==> config.mk <==
export PLATFORM = ihp-sg13g2
export DESIGN_NAME = averaging_filter
export DESIGN_NICKNAME = d
export VERILOG_FILES = /design/src/rtl/averaging_filter.sv
export SDC_FILE = /design/constraint.sdc
export NUM_CORES = 1
export LEC_CHECK = 0
export ABC_AREA = 1
export BUFFER_PORTS_ARGS = -buffer_cell sg13g2_buf_4
export CAP_MARGIN = 40
export CORE_ASPECT_RATIO = 0.9
export CORE_MARGIN = 22
export CORE_UTILIZATION = 40
export DETAILED_ROUTE_END_ITERATION = 10
export GPL_TIMING_DRIVEN = 1
export PLACE_DENSITY_LB_ADDON = 0.25
export SKIP_CTS_REPAIR_TIMING = 1
export SYNTH_ARGS = -nofsm -noshare
export SYNTH_HDL_FRONTEND = slang
export SYNTH_SLANG_ARGS = --single-unit
==> constraint.sdc <==
create_clock -name clk -period 2.29 [get_ports clk]
set_input_delay 0.458 -clock clk [delete_from_list [all_inputs] [get_ports clk]]
set_output_delay 0.458 -clock clk [all_outputs]
set_load 0.05 [all_outputs]
==> src/rtl/averaging_filter.sv <==
// rtl/averaging_filter.sv - single-channel moving-average filter over the last 2^N samples
module averaging_filter #(
  parameter int DATA_W = 24,
  parameter int N      = 3
) (
  input  logic              clk,
  input  logic              reset,
  input  logic              in_valid,
  input  logic [DATA_W-1:0] in_data,
  input  logic              filter_en,
  output logic              out_valid,
  output logic [DATA_W-1:0] out_data,
  output logic              primed
);

  localparam int DEPTH = 1 << N;

  typedef enum logic {PRIME, RUN} state_t;

  state_t            state_q, state_d;
  logic [N:0]        count_q, count_d;
  logic [N-1:0]      wr_ptr_q, wr_ptr_d;
  logic [DATA_W-1:0] acc_q, acc_d;
  logic [DATA_W-1:0] scaled, oldest;
  logic              out_valid_q;
  logic [DATA_W-1:0] out_data_q, out_data_d;
  logic [DATA_W-1:0] hist_q [DEPTH];

  // Samples are stored pre-divided so the window sum is already the average.
  assign scaled = $signed(in_data) >>> N;
  assign oldest = hist_q[wr_ptr_q];

  always_ff @(posedge clk) begin
    if (reset) state_q <= PRIME;
    else       state_q <= state_d;
  end

  always_comb begin
    state_d = state_q;
    if (state_q == PRIME && in_valid && count_q == (N+1)'(DEPTH - 1))
      state_d = RUN;
  end

  always_comb begin
    primed    = (state_q == RUN);
    out_valid = out_valid_q;
    out_data  = out_data_q;
  end

  always_comb begin
    acc_d      = acc_q + scaled - ((state_q == RUN) ? oldest : '0);
    wr_ptr_d   = wr_ptr_q + N'(1);
    count_d    = (state_q == PRIME) ? count_q + (N+1)'(1) : count_q;
    out_data_d = filter_en ? acc_d : in_data;
  end

  always_ff @(posedge clk) begin
    if (reset) begin
      acc_q       <= '0;
      wr_ptr_q    <= '0;
      count_q     <= '0;
      out_valid_q <= 1'b0;
      out_data_q  <= '0;
    end else if (in_valid) begin
      acc_q       <= acc_d;
      wr_ptr_q    <= wr_ptr_d;
      count_q     <= count_d;
      out_valid_q <= 1'b1;
      out_data_q  <= out_data_d;
    end else begin
      out_valid_q <= 1'b0;
    end
  end

  // Oldest entry is read combinationally above, so this write is read-before-write.
  always_ff @(posedge clk) begin
    if (!reset && in_valid) hist_q[wr_ptr_q] <= scaled;
  end

endmodule

==> results.json, run 1 <==
{
  "slowest_stage": "dfrbpq_2",
  "final_util_pct": 51.1,
  "cts_root_buf": "buf_8",
  "finalHoldViolations": 0,
  "powerDensity_nw_per_um2": 416,
  "internal-power_mw": 9.32,
  "die-area_um2": 78700,
  "htreeDepth": 3,
  "grt_antenna_before_repair": 0,
  "final_common_cell": "buf_1",
  "cpPeakStageDelay_ps": 250,
  "tapCellCount": 0,
  "combPwrFrac_pct": 16.4,
  "min-delay-path-class": "flop to flop",
  "final-setup-viol-count": 26,
  "syn_inst": 1459,
  "cp_data_arrival_time_ps": 2850,
  "finalSetupTns_ps": -6210,
  "final_cell_mix": "buf_1, nand2_1, o21ai_1, tiehi, dfrbpq_1",
  "via_per_inst": 5.36,
  "cts_tree": "built",
  "area_delta_synth_final_pct": 26.9,
  "drt_iter0_drc": 365,
  "dp_hpwl_um": 35000,
  "clock_path_buffers": 3,
  "die_x_um": 293,
  "p_leak_nw": 1840,
  "drv_fanout": 0,
  "maxSlewHeadroom_pct": 83.9,
  "wl_per_cell_um": 22.3,
  "io_buffers": 53,
  "critical_path_class": "flop to flop",
  "dieHeight_um": 268,
  "gp_congestion": 0.472,
  "holdPathEnd": "hist_q[7][7]$_DFFE_PP_",
  "drc": 0,
  "first_pass_iters": 4,
  "clock-sinks": 228,
  "worstMarginPinSlew_ps": 404,
  "ff2ff_path_depth": 36,
  "final_net_count": 2062,
  "switching_share_pct": 21.0,
  "max_freq_mhz": 373,
  "layout-drive-gt1-share_pct": 10.5,
  "start_kind": "flop",
  "max-cap-violations": 0,
  "critPathMaxFanout": 8,
  "p_clk_share_pct": 30.0,
  "num_vias": 10900,
  "clk_latency_ps": 290,
  "rows": 59,
  "timing.final.crit_share_pct": 117,
  "vdd_ir_drop_max_uv": 15400,
  "avgSynthCellArea_um2": 15.3,
  "min_period_ps": 2680,
  "grt_pass1_wl_um": 71900,
  "crit_top_cell": "nand2_2",
  "status": "finished, violations left",
  "p_switching_mw": 2.48,
  "fin_worst_skew_ps": 8.34,
  "path_clk_slew_ps": 20,
  "start_util_pct": 40.3,
  "crit_required_ps": 2450,
  "grt-ovfl-total": 0,
  "antenna_cells": 0,
  "holdPathStages": 2,
  "violations": "setup timing",
  "ys_seq_elements": 228,
  "syn-cell-area_um2": 22400,
  "grt_max_degree": 9,
  "r2r-end": "out_data[23]$_SDFFE_PP0P_",
  "wl_um": 45300,
  "seq_power_share_pct": 53.6,
  "rsz0062_at_grt": "yes",
  "fillers": 3296,
  "slew_violations": 0,
  "seq_area_frac_synth_pct": 49.9,
  "core_area_um2": 55600,
  "antenna_left": 0,
  "yosysUniqueCellTypes": 30,
  "grt_usage_pct": 7.62,
  "worst_slack_ps": -392,
  "r2r_slack_ps": -390,
  "boundaryPins": 54,
  "grt_pass1_vias": 11400,
  "yosys_warnings": 1,
  "hold_start": "hist_q[7][7]$_DFFE_PP_",
  "numCtsBuffers": 38,
  "cp-end-kind": "flop"
}
[through the flow]
| stage | total power, mW | setup WS (ps) | hold WS (ps) | std cells | instance area, um2 |
|---|---|---|---|---|---|
| floorplan | 7.56 | -120 | 266 | 1686 | 24100 |
| global placement | 8.17 | -360 | 275 | 1979 | 26400 |
| detailed placement | 8.20 | -389 | 278 | 1979 | 26400 |
| CTS | 11.8 | -417 | 287 | 2021 | 28100 |
| global route | 12.3 | -655 | 298 | 2036 | 28400 |
| finish | 11.8 | -392 | 284 | 2036 | 28400 |
[area by class of cell]
class	instances	area [um2]	area share [%]
Clock buffer	41	1660	5.86
Tie cell	228	1650	5.83
Multi-Input combinational cell	1051	9800	34.5
Sequential cell	228	11200	39.4
Timing Repair Buffer	401	3590	12.7
Clock inverter	1	10.9	0.0384
Inverter	86	486	1.71
[power by group through the flow]
stage                     Clock [mW]  Sequential, mW  Combinational, mW
after detailed placement           0            6.37               1.84
after global placement             0            6.36               1.81
after global routing            3.73            6.37               2.17
after floorplan                    0            6.38               1.17
after CTS                       3.59            6.33               1.85
final                           3.54            6.32               1.94
[critical path, delay by kind of cell, from the launching register on]
| kind | cells | cell delay [ps] |
|---|---|---|
| compound gates | 4 | 240 |
| buf+inv | 2 | 150 |
| flops | 1 | 250 |
| simple gates | 30 | 1920 |
[registers in the layout, indices dropped and copies added, names as in the netlist, named ones only]
name and cells:
acc_q 24, count_q 4, hist_q 168, out_data 24, out_valid 1, primed 1, wr_ptr_q 3
[synth_stat cells, drive strengths merged]
| library cell | instances | area (um2) |
|---|---|---|
| dfrbpq | 228 | 11200 |
| nand2 | 287 | 2200 |
| tiehi | 1 | 7.26 |
| o21ai | 246 | 2230 |
| nor2 | 28 | 207 |
| nand3 | 86 | 780 |
| nor3 | 3 | 27.2 |
| nor2b | 31 | 285 |
| buf | 93 | 1030 |
| xnor2 | 50 | 726 |
| nand2b | 106 | 973 |
| nand3b | 2 | 25.4 |
| mux2 | 15 | 272 |
| a21oi | 132 | 1210 |
| a21o | 18 | 229 |
| and2 | 22 | 200 |
| inv | 86 | 486 |
| xor2 | 10 | 145 |
| a22oi | 15 | 163 |
[how the worst max path moves through the flow]
stage,from,end,slack [ps],cells past startpoint
finish,flop,out_data[23]$_SDFFE_PP0P_,-390,36
CTS,flop,out_data[23]$_SDFFE_PP0P_,-420,30
global route,flop,out_data[23]$_SDFFE_PP0P_,-650,34
global placement,flop,out_data[23]$_SDFFE_PP0P_,-360,33
floorplan,flop,out_data[23]$_SDFFE_PP0P_,-120,36
detailed placement,flop,out_data[18]$_SDFFE_PP0P_,-390,29
[routing by layer]
metal,track usage (%),vias to the layer above,wire length (um)
Metal4,0.00545,0,740
Metal5,0,-,0
Metal2,17.4,4884,23200
Metal3,13.4,101,21400
Metal1,-,5928,-
[cell families (layout without fill, tap and decap cells)]
kind of cell	count (synthesis)	count (layout)	share of synthesized area, %
compound gates	411	411	17.2
xor+xnor	60	60	3.89
buf+inv	179	529	6.76
flops	228	228	49.9
mux	15	15	1.22
other cells	1	228	0.0324
simple gates	565	565	21.0
Note: power is estimated with default switching activity, not from simulation.
==> run 2: changes to the inputs <==
--- a/config.mk
+++ b/config.mk
@@ -12,9 +12,11 @@
 export CORE_MARGIN = 22
 export CORE_UTILIZATION = 40
 export DETAILED_ROUTE_END_ITERATION = 10
+export GPL_ROUTABILITY_DRIVEN = 0
 export GPL_TIMING_DRIVEN = 1
 export PLACE_DENSITY_LB_ADDON = 0.25
 export SKIP_CTS_REPAIR_TIMING = 1
 export SYNTH_ARGS = -nofsm -noshare
 export SYNTH_HDL_FRONTEND = slang
 export SYNTH_SLANG_ARGS = --single-unit
+export TNS_END_PERCENT = 30
==> run 2 against run 1 <==
Net effect: the flow still finishes with violations (setup timing); hold slack better by 1.2 ps; core utilization up 0.21 points; sequential power about the same; combinational power about the same; maximum frequency down 3.8%; first-iteration DRC count is 28% higher; critical endpoint unchanged; sequential share of layout area is 0.16 points lower; register-to-register slack got worse by 110 ps; clock power about the same; power is 0.20% higher; design area increased by 0.40%; largest power group unchanged; die area unchanged.
==> results.json, run 2 (synthesis gave the netlist of run 1 again) <==
{
  "combPwrFrac_pct": 16.5,
  "dr_wl_metal4_um": 1040,
  "start_util_pct": 40.3,
  "p_switching_mw": 2.47,
  "vdd_ir_drop_max_uv": 11000,
  "final_cell_mix": "buf_1, nand2_1, o21ai_1, tiehi, dfrbpq_1",
  "via_per_inst": 5.35,
  "status": "finished, violations left",
  "final_net_count": 2079,
  "placed_cells": 1992,
  "final-seq-area_um2": 11200,
  "wl_metal2_um": 24700,
  "crit_top_cell": "nand2_2",
  "timing.final.crit_share_pct": 122,
  "max_freq_mhz": 358,
  "fillers": 3262,
  "layout-drive-gt1-share_pct": 10.4,
  "num_vias": 11000,
  "grt_max_degree": 9,
  "start_kind": "flop",
  "hold_start": "hist_q[0][6]$_DFFE_PP_",
  "crit_required_ps": 2460,
  "wl_um": 46200,
  "clk_latency_ps": 290,
  "core_area_um2": 55600,
  "switching_share_pct": 20.9,
  "grt_usage_pct": 7.67,
  "cp-end-kind": "flop",
  "max-cap-violations": 0,
  "slew_violations": 0,
  "drv_fanout": 0,
  "route.metal3.wl_um": 20400,
  "cts_root_buf": "buf_8",
  "finalSetupTns_ps": -9230,
  "critical_path_class": "flop to flop",
  "fin_cells": 2053,
  "p_leak_nw": 1840,
  "p_clk_share_pct": 30.0,
  "finalHoldViolations": 0,
  "rows": 59,
  "first_pass_iters": 5,
  "critPathMaxFanout": 8,
  "grt_antenna_before_repair": 0,
  "tapCellCount": 0,
  "slowest_stage": "dfrbpq_2",
  "fin_worst_skew_ps": 10.3,
  "r2r_slack_ps": -500,
  "path_clk_slew_ps": 30,
  "cp_data_arrival_time_ps": 2960,
  "drc": 0,
  "min-delay-path-class": "flop to flop",
  "cpPeakStageDelay_ps": 230,
  "final_util_pct": 51.3,
  "area_delta_synth_final_pct": 27.4,
  "htreeDepth": 3,
  "ff2ff_path_depth": 35,
  "drt_iter0_drc": 468,
  "dp_hpwl_um": 36000,
  "boundaryPins": 54,
  "largest_register_ffs": 168,
  "crit_path_end": "out_data[23]$_SDFFE_PP0P_",
  "rsz0062_at_grt": "yes",
  "wl_per_cell_um": 22.5,
  "final-setup-viol-count": 28,
  "cts_tree": "built",
  "r2r-end": "out_data[23]$_SDFFE_PP0P_",
  "grt_pass1_wl_um": 72100,
  "worstMarginPinSlew_ps": 407,
  "crit_family": "simple AND/OR/NAND/NOR gates",
  "die-area_um2": 78700,
  "total_power_mw": 11.8,
  "numCtsBuffers": 38,
  "grt-ovfl-total": 0,
  "dieHeight_um": 268,
  "worst_slack_ps": -499,
  "powerDensity_nw_per_um2": 415,
  "internal-power_mw": 9.35,
  "antenna_left": 0,
  "die_x_um": 293,
  "final_common_cell": "buf_1",
  "antenna_cells": 0,
  "maxSlewHeadroom_pct": 83.7,
  "seq_power_share_pct": 53.5,
  "violations": "setup timing",
  "grt_pass1_vias": 11200,
  "dp_slack_ps": -443,
  "holdPathStages": 2,
  "top_register": "hist_q",
  "multi_input_area_um2": 9790,
  "cp.buffers_inverters": 4,
  "min_period_ps": 2790,
  "path_depth": 35,
  "clock_path_buffers": 3,
  "clock-sinks": 228,
  "io_buffers": 53
}
run 2: cell type report:
cell class,count,share of cell area (%)
clock buffers,41,5.84
clock inverters,1,0.0382
inverters,86,1.71
multi-input cells,1051,34.4
flip-flops and latches,228,39.2
tie cells,228,5.81
repair buffers,418,13.0
run 2: power by group through the flow:
stage	Combinational [mW]	Sequential, mW	Clock [mW]
floorplan	1.17	6.38	0
global route	2.17	6.37	3.73
finish	1.95	6.33	3.55
CTS	1.85	6.33	3.58
global placement	1.81	6.36	0
detailed placement	1.84	6.37	0
run 2: metrics by stage:
stage	hold WS [ps]	instance area (um2)
6_report	285	28500
3_5_place_dp	279	26500
2_1_floorplan	266	24100
5_1_grt	299	28500
4_1_cts	287	28200
3_3_place_gp	276	26500
run 2: per-layer routing:
layer	share of wire, %	track usage [%]
Metal2	54	18.8
Metal5	0	0
Metal3	44	12.5
Metal4	2.2	0.0654
run 2: worst min path at each step:
stage                                            to
after floorplan              hist_q[0][1]$_DFFE_PP_
after global placement       hist_q[2][1]$_DFFE_PP_
after detailed placement    hist_q[0][10]$_DFFE_PP_
after CTS                   hist_q[0][10]$_DFFE_PP_
after global routing      out_data[23]$_SDFFE_PP0P_
final                        hist_q[0][6]$_DFFE_PP_
run 2: worst reg2reg max path: cells and delay by family (launching register included):
kind | cells | stage delay (ps)
xor+xnor | 2 | 340
flops | 1 | 230
compound gates | 3 | 190
simple gates | 26 | 1550
buf+inv | 4 | 340
==> run 3: changes to the inputs <==
--- a/config.mk
+++ b/config.mk
@@ -10,7 +10,7 @@
 export CAP_MARGIN = 40
 export CORE_ASPECT_RATIO = 0.9
 export CORE_MARGIN = 22
-export CORE_UTILIZATION = 40
+export CORE_UTILIZATION = 55
 export DETAILED_ROUTE_END_ITERATION = 10
 export GPL_ROUTABILITY_DRIVEN = 0
 export GPL_TIMING_DRIVEN = 1
==> run 3 against run 2 <==
Net effect: highest routed layer is now Metal5; design area down 0.17%; sequential share of layout area grew 0.068 points; power fell by 0.33%; routed wire length fell by 3.8%; the run still ends with setup timing unresolved; critical path depth is 2 lower; maximum frequency increased by 1.3%; critical endpoint is now out_data[22]$_SDFFE_PP0P_; clock power hardly changed; global-route usage is 1.9 points higher.
==> results.json, run 3 (synthesis gave the netlist of run 1 again) <==
{
  "tapCellCount": 0,
  "grt_usage_pct": 9.58,
  "powerDensity_nw_per_um2": 414,
  "die_x_um": 257,
  "die-area_um2": 60400,
  "dp_hpwl_um": 34100,
  "top_register": "hist_q",
  "drc": 0,
  "final-setup-viol-count": 29,
  "layout-drive-gt1-share_pct": 10.6,
  "largest_register_ffs": 168,
  "htreeDepth": 3,
  "core_area_um2": 40100,
  "dieHeight_um": 235,
  "seq_power_share_pct": 53.7,
  "fillers": 1888,
  "boundaryPins": 54,
  "grt-ovfl-total": 0,
  "io_buffers": 53,
  "drt_iter0_drc": 599,
  "final_common_cell": "buf_1",
  "final_net_count": 2062,
  "worst_slack_ps": -465,
  "critPathMaxFanout": 8,
  "p_clk_share_pct": 29.9,
  "switching_share_pct": 20.9,
  "antenna_cells": 0,
  "max-cap-violations": 0,
  "p_leak_nw": 908,
  "slew_violations": 0,
  "min-delay-path-class": "flop to flop",
  "worstMarginPinSlew_ps": 370,
  "drv_fanout": 0,
  "critical_path_class": "flop to flop",
  "cp-end-kind": "flop",
  "fin_worst_skew_ps": 9.82,
  "combPwrFrac_pct": 16.4,
  "cts_tree": "built",
  "clock_path_buffers": 3,
  "total_power_mw": 11.8,
  "grt_pass1_vias": 11000,
  "first_pass_iters": 4,
  "dp_slack_ps": -470,
  "clk_latency_ps": 290,
  "finalSetupTns_ps": -7850,
  "rows": 50,
  "start_kind": "flop",
  "final_cell_mix": "buf_1, nand2_1, o21ai_1, tiehi, dfrbpq_1",
  "cp_data_arrival_time_ps": 2930,
  "clock-sinks": 228,
  "slowest_stage": "dfrbpq_2",
  "start_util_pct": 55.8,
  "min_period_ps": 2750,
  "area_delta_synth_final_pct": 27.1,
  "wl_um": 44400,
  "internal-power_mw": 9.32,
  "vdd_ir_drop_max_uv": 7540,
  "timing.final.crit_share_pct": 120,
  "crit_required_ps": 2460,
  "maxSlewHeadroom_pct": 85.3,
  "path_clk_slew_ps": 30,
  "grt_pass1_wl_um": 69400,
  "grt_antenna_before_repair": 0,
  "violations": "setup timing",
  "grt_max_degree": 9,
  "via_per_inst": 5.50,
  "wl_per_cell_um": 21.8,
  "hold_ws_ps": 287,
  "cpPeakStageDelay_ps": 260,
  "crit_top_cell": "nand2_2",
  "num_vias": 11200,
  "cts_root_buf": "buf_8",
  "rsz0062_at_grt": "yes",
  "finalHoldViolations": 0,
  "p_switching_mw": 2.46,
  "max_freq_mhz": 363,
  "status": "finished, violations left",
  "numCtsBuffers": 38,
  "antenna_left": 0
}
## run 3: cell types whose count changed in the layout (fill, tap and decap cells not counted), moves of 2 or more
cell and change:
a21oi_1 -2, buf_8 +3, buf_1 -15, buf_4 +9, a21oi_2 +2, buf_2 -13
## run 3: area by class of cell
type	instances	area, um2	area share [%]
Sequential cell	228	11200	39.3
Multi-Input combinational cell	1051	9820	34.5
Timing Repair Buffer	401	3640	12.8
Clock buffer	41	1660	5.85
Tie cell	228	1650	5.82
Inverter	86	486	1.71
Clock inverter	1	10.9	0.0383
## run 3: power groups by stage
stage	sequential, mW	combinational [mW]	clock, mW
after CTS	6.33	1.84	3.54
after detailed placement	6.37	1.82	0
after floorplan	6.38	1.17	0
after global routing	6.37	2.15	3.68
after global placement	6.35	1.78	0
final	6.33	1.93	3.52
## run 3: through the flow
stage               cell area [um2]  utilization [%]  cells
floorplan                     24100                -   1686
global placement              26400             65.8   1975
detailed placement            26400             65.8   1975
CTS                           28100             70.0   2017
global route                  28400             70.9   2036
finish                        28400             70.9   2036
## run 3: per-layer routing
layer	global-route usage [%]	vias to the layer above	wire, um
Metal5	0	-	6
Metal4	0.197	2	1280
Metal3	15.7	220	20000
Metal2	23.3	5047	23100
Metal1	-	5930	-
## run 3: final timing paths
check | start | endpoint | slack, ps | depth (start not counted)
worst max-delay path | flop | out_data[22]$_SDFFE_PP0P_ | -460 | 33
worst max register to register | flop | out_data[22]$_SDFFE_PP0P_ | -460 | 33
worst min register to register | hist_q[7][15]$_DFFE_PP_ | hist_q[7][15]$_DFFE_PP_ | 290 | 2
worst min-delay path | hist_q[7][15]$_DFFE_PP_ | hist_q[7][15]$_DFFE_PP_ | 290 | 2
## run 3: critical path: cells and delay by family, from the launching register on
kind	cells	cell delay (ps)
AND/OR/NAND/NOR	21	1360
AO/OA/AOI/OAI	3	210
buffers and inverters	7	560
XOR/XNOR	2	260
flip-flops	1	260
